<file path="config.mk">
export PLATFORM = ihp-sg13g2
export DESIGN_NAME = excp_ctrl
export DESIGN_NICKNAME = d
export VERILOG_FILES = /design/src/rtl/excp_ctrl.sv
export SDC_FILE = /design/constraint.sdc
export NUM_CORES = 1
export LEC_CHECK = 0
export ABC_AREA = 1
export BUFFER_PORTS_ARGS = -buffer_cell sg13g2_buf_2
export CAP_MARGIN = 20
export CORE_MARGIN = 20
export CORE_UTILIZATION = 46
export CTS_CLUSTER_SIZE = 6
export DETAILED_ROUTE_END_ITERATION = 6
export PLACE_DENSITY = 0.82
export SLEW_MARGIN = 30
export SYNTH_ARGS = -nofsm -noshare
export SYNTH_HDL_FRONTEND = slang
export SYNTH_SLANG_ARGS = --single-unit
</file>
<file path="constraint.sdc">
create_clock -name clk -period 2.3 [get_ports clk]
set_input_delay 0.23 -clock clk [delete_from_list [all_inputs] [get_ports clk]]
set_output_delay 0.23 -clock clk [all_outputs]
set_load 0.03 [all_outputs]
</file>
<file path="src/rtl/excp_ctrl.sv">
// -----------------------------------------------------------------------------
// excp_ctrl -- trap / mret sequencer for the in-order pipeline.
//
// Samples a committing WB instruction that raised an exception or is an mret.
// An exception runs TRAP (mcause/mepc/mtval writes, flush+stall) and then
// REDIR (redirect to mtvec, flush+stall). An mret runs MRET (redirect to
// mepc, flush only). WB inputs are only looked at while IDLE.
//
// Ports
//   clk, rst                  clock, asynchronous active-high reset
//   wb_valid_i                instruction committing in WB
//   wb_pc_i                   PC of the WB instruction
//   wb_excp_i                 WB instruction raised an exception
//   wb_excp_code_i            exception code (0..15)
//   wb_excp_tval_i            trap value
//   wb_mret_i                 WB instruction is mret
//   mtvec_rdata_i             current mtvec from the CSR file
//   mepc_rdata_i              current mepc from the CSR file
//   mcause_wen_o/_wdata_o     mcause write port
//   mepc_wen_o/_wdata_o       mepc write port
//   mtval_wen_o/_wdata_o      mtval write port
//   flush_o                   kill IF..WB, block CSR writes from WB
//   stall_o                   freeze PC and pipeline registers
//   redirect_valid_o          load redirect_pc_o into the fetch PC
//   redirect_pc_o             redirect target
//
// Handshake: there is no back-pressure. An event is accepted on the clock
// edge where the controller is IDLE and wb_valid_i is high; every other
// sampled WB event is dropped because the pipeline is being flushed.
// -----------------------------------------------------------------------------
`ifndef XLEN
`define XLEN 32
`endif

module excp_ctrl (
  input  logic              clk,
  input  logic              rst,
  input  logic              wb_valid_i,
  input  logic [`XLEN-1:0]  wb_pc_i,
  input  logic              wb_excp_i,
  input  logic [3:0]        wb_excp_code_i,
  input  logic [`XLEN-1:0]  wb_excp_tval_i,
  input  logic              wb_mret_i,
  input  logic [`XLEN-1:0]  mtvec_rdata_i,
  input  logic [`XLEN-1:0]  mepc_rdata_i,
  output logic              mcause_wen_o,
  output logic [`XLEN-1:0]  mcause_wdata_o,
  output logic              mepc_wen_o,
  output logic [`XLEN-1:0]  mepc_wdata_o,
  output logic              mtval_wen_o,
  output logic [`XLEN-1:0]  mtval_wdata_o,
  output logic              flush_o,
  output logic              stall_o,
  output logic              redirect_valid_o,
  output logic [`XLEN-1:0]  redirect_pc_o
);

  typedef enum logic [1:0] {
    S_IDLE  = 2'd0,
    S_TRAP  = 2'd1,
    S_REDIR = 2'd2,
    S_MRET  = 2'd3
  } state_e;

  // Clears the two low bits: targets and mepc are always word aligned.
  localparam logic [`XLEN-1:0] ALIGN_MASK = {{(`XLEN-2){1'b1}}, 2'b00};

  state_e            state_q, state_d;
  logic [`XLEN-1:0]  pc_q;
  logic [`XLEN-1:0]  tval_q;
  logic [3:0]        code_q;
  // One-hot registered phase flags; all outputs decode from these only.
  logic              trap_q, redir_q, mret_q;

  logic              take_excp, take_mret;

  // Exception has priority over mret; both need a valid commit in IDLE.
  assign take_excp = (state_q == S_IDLE) && wb_valid_i && wb_excp_i;
  assign take_mret = (state_q == S_IDLE) && wb_valid_i && !wb_excp_i && wb_mret_i;

  always_comb begin
    state_d = state_q;
    case (state_q)
      S_IDLE: begin
        if (take_excp)      state_d = S_TRAP;
        else if (take_mret) state_d = S_MRET;
      end
      S_TRAP:  state_d = S_REDIR;
      S_REDIR: state_d = S_IDLE;
      S_MRET:  state_d = S_IDLE;
      default: state_d = S_IDLE;
    endcase
  end

  always_ff @(posedge clk or posedge rst) begin
    if (rst) begin
      state_q <= S_IDLE;
      pc_q    <= '0;
      tval_q  <= '0;
      code_q  <= '0;
      trap_q  <= 1'b0;
      redir_q <= 1'b0;
      mret_q  <= 1'b0;
    end else begin
      state_q <= state_d;
      trap_q  <= (state_d == S_TRAP);
      redir_q <= (state_d == S_REDIR);
      mret_q  <= (state_d == S_MRET);
      if (take_excp) begin
        pc_q   <= wb_pc_i;
        tval_q <= wb_excp_tval_i;
        code_q <= wb_excp_code_i;
      end
    end
  end

  // CSR write port: only live during TRAP, zero otherwise.
  assign mcause_wen_o   = trap_q;
  assign mepc_wen_o     = trap_q;
  assign mtval_wen_o    = trap_q;
  assign mcause_wdata_o = trap_q ? {{(`XLEN-4){1'b0}}, code_q} : '0;
  assign mepc_wdata_o   = trap_q ? (pc_q & ALIGN_MASK) : '0;
  assign mtval_wdata_o  = trap_q ? tval_q : '0;

  assign flush_o          = trap_q | redir_q | mret_q;
  assign stall_o          = trap_q | redir_q;
  assign redirect_valid_o = redir_q | mret_q;

  // The CSR read data is taken live so that the mtvec/mepc value written at
  // the previous edge (including the TRAP writes) is the one used.
  always_comb begin
    redirect_pc_o = '0;
    if (redir_q)     redirect_pc_o = mtvec_rdata_i & ALIGN_MASK;
    else if (mret_q) redirect_pc_o = mepc_rdata_i & ALIGN_MASK;
  end

endmodule

</file>
# == Word-level counts from Yosys, hierarchy flattened ==
# Index checks and enable logic that the tools add are counted.
# totals
regBits,73
in_bits,137
word_cells,31
output_inout_bits,134
# classes
n_eq_ne,6
muxes,8
bitwise_logic,3
n_reduce_logical,7
# ops
operator,n
32-bit 2-to-1 mux,4
2-bit equality test (second input constant),4
2-bit one-hot mux with 3 select lines,1
2-bit by 1-bit equality test with 1-bit output (second input constant),2
1-bit logical AND,4
2-bit 2-to-1 mux,2
4-bit 2-to-1 mux,1
1-bit OR,3
2-bit zero test,1
2-bit OR reduction,1
1-bit zero test,1

# == Depth between registers and ports, before layout ==
# Gate-level depths: netlist of run 1.
# depth
depth_word,8
ltp_mapped,8
ltp_nobuf,4

# == Least setup slack after synthesis of run 1 ==
# No wires, ideal clock.
# synth_path
path_type,register -> output
startpoint,"register trap_q, in the netlist mcause_wen_o"
endpoint,output mcause_wdata_o[0]
arrival_time_ps,784
path_stages_with_launch,6
required_time_ps,2070
path_slack_ps,1286
path_buffers,3
path_cell_list,dfrbpq_1 buf_1 buf_2 buf_2 nand2_1 inv_1
# synth_between
elab_chain_len,1
# synth_rtl
element,line,text
start: declaration,73,"logic trap_q, redir_q, mret_q;"
start signal: assignment,106,trap_q <= (state_d == S_TRAP);
4-bit 2-to-1 mux,121,"assign mcause_wdata_o = trap_q ? {{(`XLEN-4){1'b0}}, code_q} : '0;"
end: declaration,47,"output logic [`XLEN-1:0] mcause_wdata_o,"
# Every way passes these cells.

# == Worst setup path after layout of run 1 ==
# layout_path
startpoint,"register trap_q, in the netlist mcause_wen_o"
endpoint,output mepc_wdata_o[6]
# layout_between
elab_chain_len,1
# layout_rtl
element,line,text
32-bit 2-to-1 mux,122,assign mepc_wdata_o = trap_q ? (pc_q & ALIGN_MASK) : '0;
end: declaration,49,"output logic [`XLEN-1:0] mepc_wdata_o,"
# Every way passes these cells.

==> summary.md, run 1 <==
| Metric | Value |
|---|---|
| Outcome | finished with violations |
| Failing checks | max-fanout violations |
| Clock group share of total power | 21.1% |
| Total Power | 4.13 mW |
| Fin cells | 870 |
| Worst vdd ir | ~11 mV |
| Type of origin of the critical path | register |
| Port Buffers | 232 |
| Clk buf depth | 2 |
| # DRC | 0 |
| Clock skew | 3.80 ps |
| Nets@finish | 1,000 |
| Syn_area_per_cell | ~13 µm² |
| Arr. time, crit path | between 1000 and 1500 ps |
| Worst min-delay path class | input port to register |
| Slew @ Worst Pin | approximately 270 ps |
| Storage cell area | 3480 µm² |
| Post-Syn Instances | slightly below 600 |
| Die ar. | 28,300 µm² |
| Synth Register Bits | 71 |
| Num ports | ~270 |
| Sw frac | 25.7% |
| First-pass GRT wire length | 30.3 mm |
| Crit path max fanout | 8 |
| Total routed wirelength | 20.1 mm |
| Syn Std Cell Area | about 7600 µm² |
| Pint | around 3.1 mW |
| Grt total ovfl | 0 |
| Worst slack, placed | 944 ps |
| Seq/Total Area, Yosys | 46.1% |
| Comb pwr share | 22.2% |
| Starting Density | between 40% and 50% |
| Largest net degree at the start of global routing | 17 |
| Crit path kind | register to output port |
| Metal4 usage | 0% |
| Max-fanout violation count | 1 |
| Post-route ant nets | 0 |
| Final setup fails | 0 |
| Fill count | 844 |
| Switching power | 1.06 mW |
| P_leak | 430 nW |
| Drt pass-1 iters | 4 |
| Post-detailed-route wirelength per cell | 23.1 µm |
| Via count | between 4k and 5k |
| Via/cell ratio | between 4 and 5 |
| Worst rel slew slack | roughly 90% |
| Detailed placement HPWL | 17.4 mm |
| DIE WIDTH | 168 µm |
| Core area | 15,900 µm² |
| WP data required | 2070 ps |
| Cell Pwr Density | 410 nW/µm² |
| Placed Cells | 844 |
| CTS clk-pin slew, worst paths | ~30 ps |
| Final setup TNS | 0 ps |
| Post-CTS Setup Inserts | 0 |
| Iter 0 DRT Violations | 225 |
| Cts hold-fix bufs | 0 |
| Total CTS buffers | 17 |
| Sequential group share of total power | between 50% and 60% |
| Multi-input gate area | 2740 µm² |
| Layout cell share with drive strength beyond 1 | 29.1% |
| Worst skew pair latency | 330 ps |
| Post-CTS Resized | 0 |
| Metal2 Resource Use GR | 24.2% |
| Synth unique cells | 15 |
| Final hold viol count | 0 |
| Vias in the first global route | 4,368 |
| Initial antenna violation count | 0 |
| Final Critical Period | 1650 ps |
| Area grow syn2layout | 33.5% |
| Max Cap Viol | 0 |
| Metal3 usage | 15.0% |
| RSZ-0062 raised after global routing | no |
| Crit end category | output port |
| Max Freq | 607 MHz |
| H-Tree Depth | 4 |
| Antenna diode count | 0 |
| GR Util All Layers | under 10% |
| Slew Viols, Final | 0 |
| Gpl congestion | about 0.63 |
| Min Hold Slack | 73.2 ps |
| Die span in y | 168 µm |
| Setup ws final | around 650 ps |
| R2R Setup Slk | 960 ps |
| Busiest grt layer | Metal2 |
| Taps Inserted | 0 |
| TritonCTS clock tree | built |
| CTS sink count | 71 |
| Crit share post-route | 71.6% |
| Row Count | 33 |
| Synth Warn # | 1 |
| Root buf cell | buf_4 |
-- per-stage QoR --
step	util [%]	area, µm²
after floorplan	-	7780
after global routing	63.3	10100
after CTS	63.3	10100
final	63.3	10100
after global placement	60.5	9640
after detailed placement	60.5	9640
-- kinds of logic (layout without fill, tap and decap cells) --
group | after synthesis | in the layout | synth area share, %
other cells | 1 | 32 | 0.0961
flops | 71 | 71 | 46.1
compound gates | 30 | 30 | 3.60
buf+inv | 184 | 432 | 17.5
simple gates | 305 | 305 | 32.7
-- worst max-delay path, cell delays in order, from the launching register on --
cell and delay [ps]:
dfrbpq_1 260, buf_1 200, buf_1 200, buf_1 190, nand2_1 80, inv_1 40, buf_2 120
-- final timing paths --
kind / depth (start not counted) / from / to
max: 6 / mcause_wen_o$_DFF_PP0_ / mepc_wdata_o[6]
min in group asynchronous: 3 / rst / tval_q[16]$_DFFE_PP0P_
max reg2reg: 7 / state_q[1]$_DFF_PP0_ / pc_q[10]$_DFFE_PP0P_
min: 3 / wb_excp_tval_i[20] / tval_q[20]$_DFFE_PP0P_
max in group asynchronous: 5 / rst / tval_q[22]$_DFFE_PP0P_
min reg2reg: 1 / state_q[1]$_DFF_PP0_ / redir_q$_DFF_PP0_
-- layout make-up --
| class | count | share of cell area, % |
|---|---|---|
| Clock buffer | 17 | 3.89 |
| Clock inverter | 9 | 0.486 |
| Inverter | 103 | 5.56 |
| Multi-Input combinational cell | 335 | 27.2 |
| Sequential cell | 71 | 34.5 |
| Tie cell | 32 | 2.30 |
| Timing Repair Buffer | 303 | 26.0 |
-- registers in the layout (all words and copies together) (netlist names) --
signal        count
state_q           2
code_q            4
mret_q            1
redir_q           1
pc_q             30
mcause_wen_o      1
tval_q           32
-- cells in the mapped netlist --
master | instances | area share (%)
buf_1 | 52 | 5.0
buf_16 | 1 | 0.60
buf_2 | 17 | 2.0
buf_4 | 8 | 1.5
buf_8 | 3 | 0.94
dfrbpq_1 | 71 | 46
inv_1 | 103 | 7.4
nand2_1 | 232 | 22
nand2b_1 | 1 | 0.12
nand3_1 | 3 | 0.36
nand4_1 | 67 | 9.7
nor2_2 | 1 | 0.14
nor2b_1 | 1 | 0.12
o21ai_1 | 30 | 3.6
tielo | 1 | 0.096
-- power by group through the flow --
stage,registers [mW],clock network (mW),logic (mW)
detailed placement,2.36,0,0.916
global placement,2.35,0,0.886
floorplan,2.32,0,0.638
global route,2.38,0.936,1.02
finish,2.35,0.871,0.917
CTS,2.35,0.886,0.918
-- layout by cell type, fill, tap and decap left out, drive strengths merged --
master	synthesis	routed
buf	81	320
dfrbpq	71	71
inv	103	112
nand2	232	232
nand2b	1	1
nand3	3	3
nand4	67	67
nor2	1	1
nor2b	1	1
o21ai	30	30
tielo	1	32
-- layer usage --
layer / vias to the layer above / routed length, µm
Metal1: 2356 / -
Metal2: 1882 / 10400
Metal3: 81 / 9310
Metal4: 0 / 441
Metal5: - / 0
Note: power is estimated with default switching activity, not from simulation.
==> inputs of run 2 (changes only) <==
CORE_UTILIZATION = 42   (was 46)
PLACE_DENSITY = 0.79   (was 0.82)
clock period = 1.3 ns   (was 2.3 ns; I/O delays follow)
==> summary.md, run 2 (synthesized netlist as in run 1, its figures left out) <==
| Metric | Value |
|---|---|
| CTS sink count | 71 (unchanged) |
| Via count | 4,793 (+11%) |
| Switching power | 1.93 mW (+82%) |
| Largest stage delay, worst path | 220 ps (-40 ps) |
| Worst skew pair latency | 330 ps (about the same) |
| Antenna diode count | 0 (unchanged) |
| Taps Inserted | 0 (unchanged) |
| Total CTS buffers | 17 (unchanged) |
| TritonCTS clock tree | built |
| Post-detailed-route wirelength per cell | 24.3 µm (+5.0%) |
| Final setup fails | 0 (unchanged) |
| CP cell instances | buf_8, buf_1, buf_2, nand2_1, inv_1, buf_2 |
| Final setup TNS | 0 ps (unchanged) |
| Pint | 5.57 mW (+81%) |
| Max Used Layer | Metal4 |
| Via/cell ratio | 5.07 (+2.2%) |
| Grt total ovfl | 0 (unchanged) |
| Slowest cell on crit path | dfrbpq_2 |
| Layout Utilization | 65.7% (+2.4 points) |
| Crit path max fanout | 8 (unchanged) |
| Detailed placement HPWL | 17.2 mm (-1.3%) |
| Fill count | 893 (+5.8%) |
| WL Metal2 | 11.6 mm (+12%) |
| Commonest non-fill, non-tap cell in the layout | buf_2 |
| Metal3 wire len | 10.3 mm (+11%) |
| Slew Viols, Final | 0 (unchanged) |
| Total routed wirelength | 22.9 mm (+14%) |
| Min Hold Slack | 55.9 ps (-17.3 ps) |
| Clock skew | 5.93 ps (+2.13 ps) |
| Final hold viol count | 0 (unchanged) |
| Clk buf depth | 2 (unchanged) |
| Worst min-delay path class | input port to asynchronous set/reset pin |
| Sequential group share of total power | 55.5% (-1.3 points) |
| Core area | 17,200 µm² (+8.1%) |
| Nets@finish | 1,075 (+7.5%) |
| Crit path kind | register to output port |
| Die ar. | 30,300 µm² (+7.2%) |
| Comb pwr share | 24.0% (+1.8 points) |
| Crit share post-route | 92.6% |
| Max FFs per register | 32 (unchanged) |
| First-pass GRT wire length | 33.4 mm (+10%) |
| Max Cap Viol | 0 (unchanged) |
| Post-route ant nets | 0 (unchanged) |
| DIE WIDTH | 174 µm (+3.5%) |
| Iter 0 DRT Violations | 209 (-7.1%) |
| Initial antenna violation count | 0 (unchanged) |
| Type of origin of the critical path | register |
| Root buf cell | buf_4 |
| Max Freq | just over 800 MHz |
| WP data required | 1170 ps (-900 ps) |
| Worst Reg-to-Reg Cells | 5 (-2) |
| P_leak | 450 nW (+4.6%) |
| Top delay family on crit path | buffers and inverters |
| Num ports | 271 (unchanged) |
| Slew @ Worst Pin | 212 ps (-60.5 ps) |
| CP Buf/Inv Count | 5 (unchanged) |
| Clock group share of total power | 20.5% (-0.6 points) |
| Most used cell, CP | buf_2 |
| Placed Cells | 849 (+0.59%) |
| RSZ-0062 raised after global routing | no |
| Die span in y | 174 µm (+3.5%) |
| Fin cells | 945 (+8.6%) |
| Cell Pwr Density | 663 nW/µm² (+62%) |
| Max-fanout violation count | 1 (unchanged) |
| Critical Path Stages | 6 (unchanged) |
| Gpl congestion | 0.620 (-2.2%) |
| Failing checks | max-fanout violations |
| Row Count | 34 (+3.0%) |
| Most frequent cells in the layout | 245 x buf_2, 231 x nand2_1, 110 x inv_1 |
| DR WL Metal4 | 948 µm (+110%) |
| Sw frac | 25.7% (+0.055 points) |
| CTS clk-pin slew, worst paths | 30 ps (about the same) |
| Starting Density | 43.9% (-3.5 points) |
| Worst rel slew slack | 91.6% (+2.4 points) |
| Port Buffers | 232 (unchanged) |
| Vias in the first global route | 4,651 (+6.5%) |
| H-Tree Depth | 4 (unchanged) |
| Largest register by flop count | tval_q |
| Outcome | finished with violations |
| # DRC | 0 (unchanged) |
| Final Critical Period | ~1200 ps |
| GR Util All Layers | 9.75% (+0.23 points) |
| Drt pass-1 iters | 4 (unchanged) |
| Layout cell share with drive strength beyond 1 | 29.0% (-0.086 points) |
| Arr. time, crit path | 1070 ps (-350 ps) |
| Area grow syn2layout | 49.8% |
| Largest registers | tval_q x32, pc_q x30, code_q x4 |
| Crit end category | output port |
| Largest net degree at the start of global routing | 17 (unchanged) |
| Worst vdd ir | 13.4 mV (+22%) |
run 2: cell count changes in the layout (fill, tap and decap cells not counted):
| cell | change |
|---|---|
| buf_1 | -8 |
| buf_2 | +10 |
| buf_4 | +5 |
| buf_8 | +1 |
| dfrbpq_1 | -2 |
| dfrbpq_2 | +2 |
| dlygate4sd3_1 | +67 |
| inv_1 | -2 |
| inv_2 | +2 |
| nand2_1 | -1 |
| nand2_2 | +1 |
run 2: power by group through the flow:
stage                     clock, mW  combinational (mW)  sequential [mW]
after detailed placement          0                1.62             4.18
after CTS                      1.58                1.75             4.16
final                          1.54                1.80             4.16
after floorplan                   0                1.13             4.10
after global placement            0                1.59             4.17
after global routing           1.66                1.97             4.22
run 2: layout make-up:
cell class                 count  area, µm²  area share, %
clock buffer                  17        392           3.46
clock inverter                 9       49.0          0.433
sequential                    71       3480           30.8
tie                           32        232           2.05
inverter                     103        564           4.99
timing repair buffer         378       3850           34.0
multi-input combinational    335       2750           24.3
run 2: stage by stage:
step	total power, mW	instance area, µm²	setup slack (ps)
floorplan	5.22	7780	346
global placement	5.76	9690	305
detailed placement	5.80	9700	284
CTS	7.49	11200	2.98
global route	7.84	11300	0.545
finish	7.50	11300	96.6
run 2: path summary, 6_finish.rpt:
path                                   startpoint                     to  slack (ps)
max in group asynchronous                     rst   pc_q[27]$_DFFE_PP0P_         840
setup / recovery           mcause_wen_o$_DFF_PP0_       mepc_wdata_o[29]         100
hold reg to reg              state_q[1]$_DFF_PP0_      redir_q$_DFF_PP0_         280
hold / removal                                rst  tval_q[2]$_DFFE_PP0P_          60
setup reg to reg             state_q[0]$_DFF_PP0_    pc_q[9]$_DFFE_PP0P_         280
min in group clk                       wb_valid_i  tval_q[2]$_DFFE_PP0P_          60
run 2: timing repair:
action | CTS | global route
setup buffers | 0 | 3
resized for setup | 6 | 11
hold buffers | 67 | 0
setup endpoints to repair | 36 | 52
cloned | 0 | 0
endpoints found under the hold margin | 69 | 0
run 2: metal layers:
metal	up-vias	global-route usage (%)
Metal1	2512	-
Metal5	-	0
Metal3	131	15.2
Metal4	0	0.222
Metal2	2150	24.8
run 2: worst register-to-register path: cells and delay by family (launching register included):
family / cells / stage delay, ps
AND/OR/NAND/NOR: 3 / 290
flip-flops: 1 / 180
buffers and inverters: 2 / 440
==> inputs of run 3 (changes only) <==
ABC_AREA = not set   (was 1)
CORE_UTILIZATION = 40   (was 42)
==> summary.md, run 3 <==
| Metric | Value |
|---|---|
| Die span in y | 168 µm (-3.5%) |
| Clock skew | 2.99 ps (-2.93 ps) |
| Layout cell share with drive strength beyond 1 | 41.0% (+12 points) |
| Total CTS buffers | 17 (unchanged) |
| R2R Setup Slk | 140 ps (-140 ps) |
| WP data required | 1170 ps (about the same) |
| Crit end category | output port |
| H-Tree Depth | 4 (unchanged) |
| RSZ-0062 raised after global routing | yes |
| Clk buf depth | 2 (unchanged) |
| Root buf cell | buf_4 |
| First-pass GRT wire length | 29.3 mm (-12%) |
| WHS Endpoint | pc_q[22]$_DFFE_PP0P_ |
| Top cells by count, synth | 71 x dfrbpq_1, 66 x and2_1, 59 x mux2_1 |
| Type of origin of the critical path | register |
| Failing checks | max-fanout violations |
| Max Freq | 807 MHz (-2.9%) |
| Via/cell ratio | 5.17 (+1.9%) |
| Hold Path Cell Cnt | 2 |
| Top-count cell post-synth | dfrbpq_1 |
| GR Util All Layers | 9.55% (-0.21 points) |
| Syn Std Cell Area | 6550 µm² (-13%) |
| Layout Utilization | 65.1% (-0.65 points) |
| Most frequent cells in the layout | 236 x buf_2, 70 x dfrbpq_1, 68 x dlygate4sd3_1 |
| Grt total ovfl | 0 (unchanged) |
| DIE WIDTH | 168 µm (-3.5%) |
| Synth Warn # | 1 (unchanged) |
| Worst Reg-to-Reg Cells | 5 (unchanged) |
| Synth Register Bits | 71 (unchanged) |
| Post-route ant nets | 0 (unchanged) |
| Max FFs per register | 32 (unchanged) |
| Commonest non-fill, non-tap cell in the layout | buf_2 |
| Crit path max fanout | 7 (-1) |
| Crit share post-route | 95.4% (+2.8 points) |
| Antenna diode count | 0 (unchanged) |
| Final setup fails | 0 (unchanged) |
| Total routed wirelength | 20.8 mm (-9.1%) |
| CTS clk-pin slew, worst paths | 30 ps (about the same) |
| Final setup TNS | 0 ps (unchanged) |
| Vias in the first global route | 3,670 (-21%) |
| Worst skew pair latency | 320 ps (about the same) |
| Slew Viols, Final | 0 (unchanged) |
| Seq/Total Area, Yosys | 53.1% (+7.0 points) |
| Max-fanout violation count | 1 (unchanged) |
| Crit path kind | register to output port |
| Gpl congestion | 0.663 (+7.0%) |
| Final Critical Period | 1240 ps (+36.4 ps) |
| FF-to-FF Start | state_q[1]$_DFF_PP0_ |
| Drt pass-1 iters | 4 (unchanged) |
| Worst min-delay path class | input port to register |
| Initial antenna violation count | 0 (unchanged) |
| Min Hold Slack | 21.6 ps (-34.3 ps) |
| Post-detailed-route wirelength per cell | 30.3 µm (+25%) |
| Arr. time, crit path | 1110 ps (+40 ps) |
| FF-to-FF End | pc_q[7]$_DFFE_PP0P_ |
| Port Buffers | 232 (unchanged) |
| Outcome | finished with violations |
| # DRC | 0 (unchanged) |
| Largest register by flop count | tval_q |
| Starting Density | 41.1% (-2.7 points) |
| Hold_sp | wb_pc_i[22] |
| Largest net degree at the start of global routing | 17 (unchanged) |
| Nets@finish | 818 (-24%) |
| Die ar. | 28,200 µm² (-6.9%) |
| TritonCTS clock tree | built |
| Slew @ Worst Pin | 228 ps (+15.9 ps) |
| P_leak | 458 nW (+1.8%) |
| Core area | 15,900 µm² (-7.5%) |
| Total Power | 6.96 mW (-7.3%) |
| Max Cap Viol | 0 (unchanged) |
| Yosys top cell by area | dfrbpq_1 |
| Area grow syn2layout | 58.2% |
| Primary FF master, synth | dfrbpq_1 |
| Cell Pwr Density | 671 nW/µm² (+1.2%) |
| Syn_area_per_cell | 19.5 µm² (+53%) |
| Detailed placement HPWL | 15.8 mm (-8.2%) |
| Post-Syn Instances | 336 (-43%) |
| CTS sink count | 71 (unchanged) |
| Num ports | 271 (unchanged) |
| Iter 0 DRT Violations | 150 (-28%) |
| Synth unique cells | 18 (+3) |
| Largest registers | tval_q x32, pc_q x30, code_q x4 |
| Worst vdd ir | 7.68 mV (-43%) |
| Synth area leaders | dfrbpq_1 53%, mux2_1 16%, and2_1 9.1% |
| Via count | 3,555 (-26%) |
| Row Count | 33 (-2.9%) |
| Final hold viol count | 0 (unchanged) |
| Worst rel slew slack | 90.9% (-0.63 points) |
| Taps Inserted | 0 (unchanged) |
| Area share of the largest cell type after synthesis | 53.1% (+7.0 points) |
-- run 3: layer usage --
metal | track usage, % | wire length [µm] | part of all wire (%)
Metal2 | 24.1 | 10600 | 51
Metal3 | 15.2 | 9680 | 46
Metal4 | 0 | 576 | 2.8
Metal5 | 0 | 0 | 0
-- run 3: kinds of logic after synthesis --
kind of cell	synth area share, %
multiplexers	18.5
AO/OA/AOI/OAI	5.11
flip-flops	53.1
AND/OR/NAND/NOR	10.9
buffers and inverters	12.3
other	0.111
-- run 3: cell type report --
type	instances	area [µm²]
clock inverter	9	49.0
multi-input combinational	176	2260
timing repair buffer	352	3770
clock buffer	17	392
sequential	71	3480
fill	717	5560
tie	32	232
inverter	31	176
-- run 3: what timing repair did --
action                                  CTS  global route
hold buffers                             66             2
setup buffers                             1             2
hold endpoints to repair                 65             2
endpoints found under the setup margin   17            59
resized for setup                         5            25
-- run 3: stage by stage --
stage / std cells / worst slack (ps) / area (µm²)
final: 688 / 60.2 / 10400
after global routing: 688 / -35.3 / 10400
after CTS: 684 / 9.04 / 10200
after detailed placement: 591 / 167 / 8650
after global placement: 591 / 199 / 8650
after floorplan: 367 / 343 / 6780
-- run 3: worst max path at each step --
stage	start	depth (start not counted)	slack, ps	endpoint
finish	mret_q$_DFF_PP0_	6	60	redirect_pc_o[15]
global route	mret_q$_DFF_PP0_	6	-40	redirect_pc_o[30]
CTS	mcause_wen_o$_DFF_PP0_	4	9	mepc_wdata_o[31]
detailed placement	state_q[1]$_DFF_PP0_	5	170	pc_q[13]$_DFFE_PP0P_
global placement	state_q[0]$_DFF_PP0_	5	200	tval_q[22]$_DFFE_PP0P_
floorplan	mcause_wen_o$_DFF_PP0_	4	340	mepc_wdata_o[16]
-- run 3: worst max-delay path: stages, from the launching register on --
cell      delay [ps]
dfrbpq_1         180
nor2b_2          130
buf_2            110
buf_4            110
a22oi_1          100
inv_2             70
buf_8             90
-- run 3: report_power, final --
| group | switching (mW) | total (mW) | internal, mW |
|---|---|---|---|
| Clock | 0.588 | 1.53 | 0.946 |
| Sequential | 0.208 | 3.91 | 3.70 |
| Combinational | 0.708 | 1.51 | 0.804 |
| Total | 1.50 | 6.96 | 5.45 |
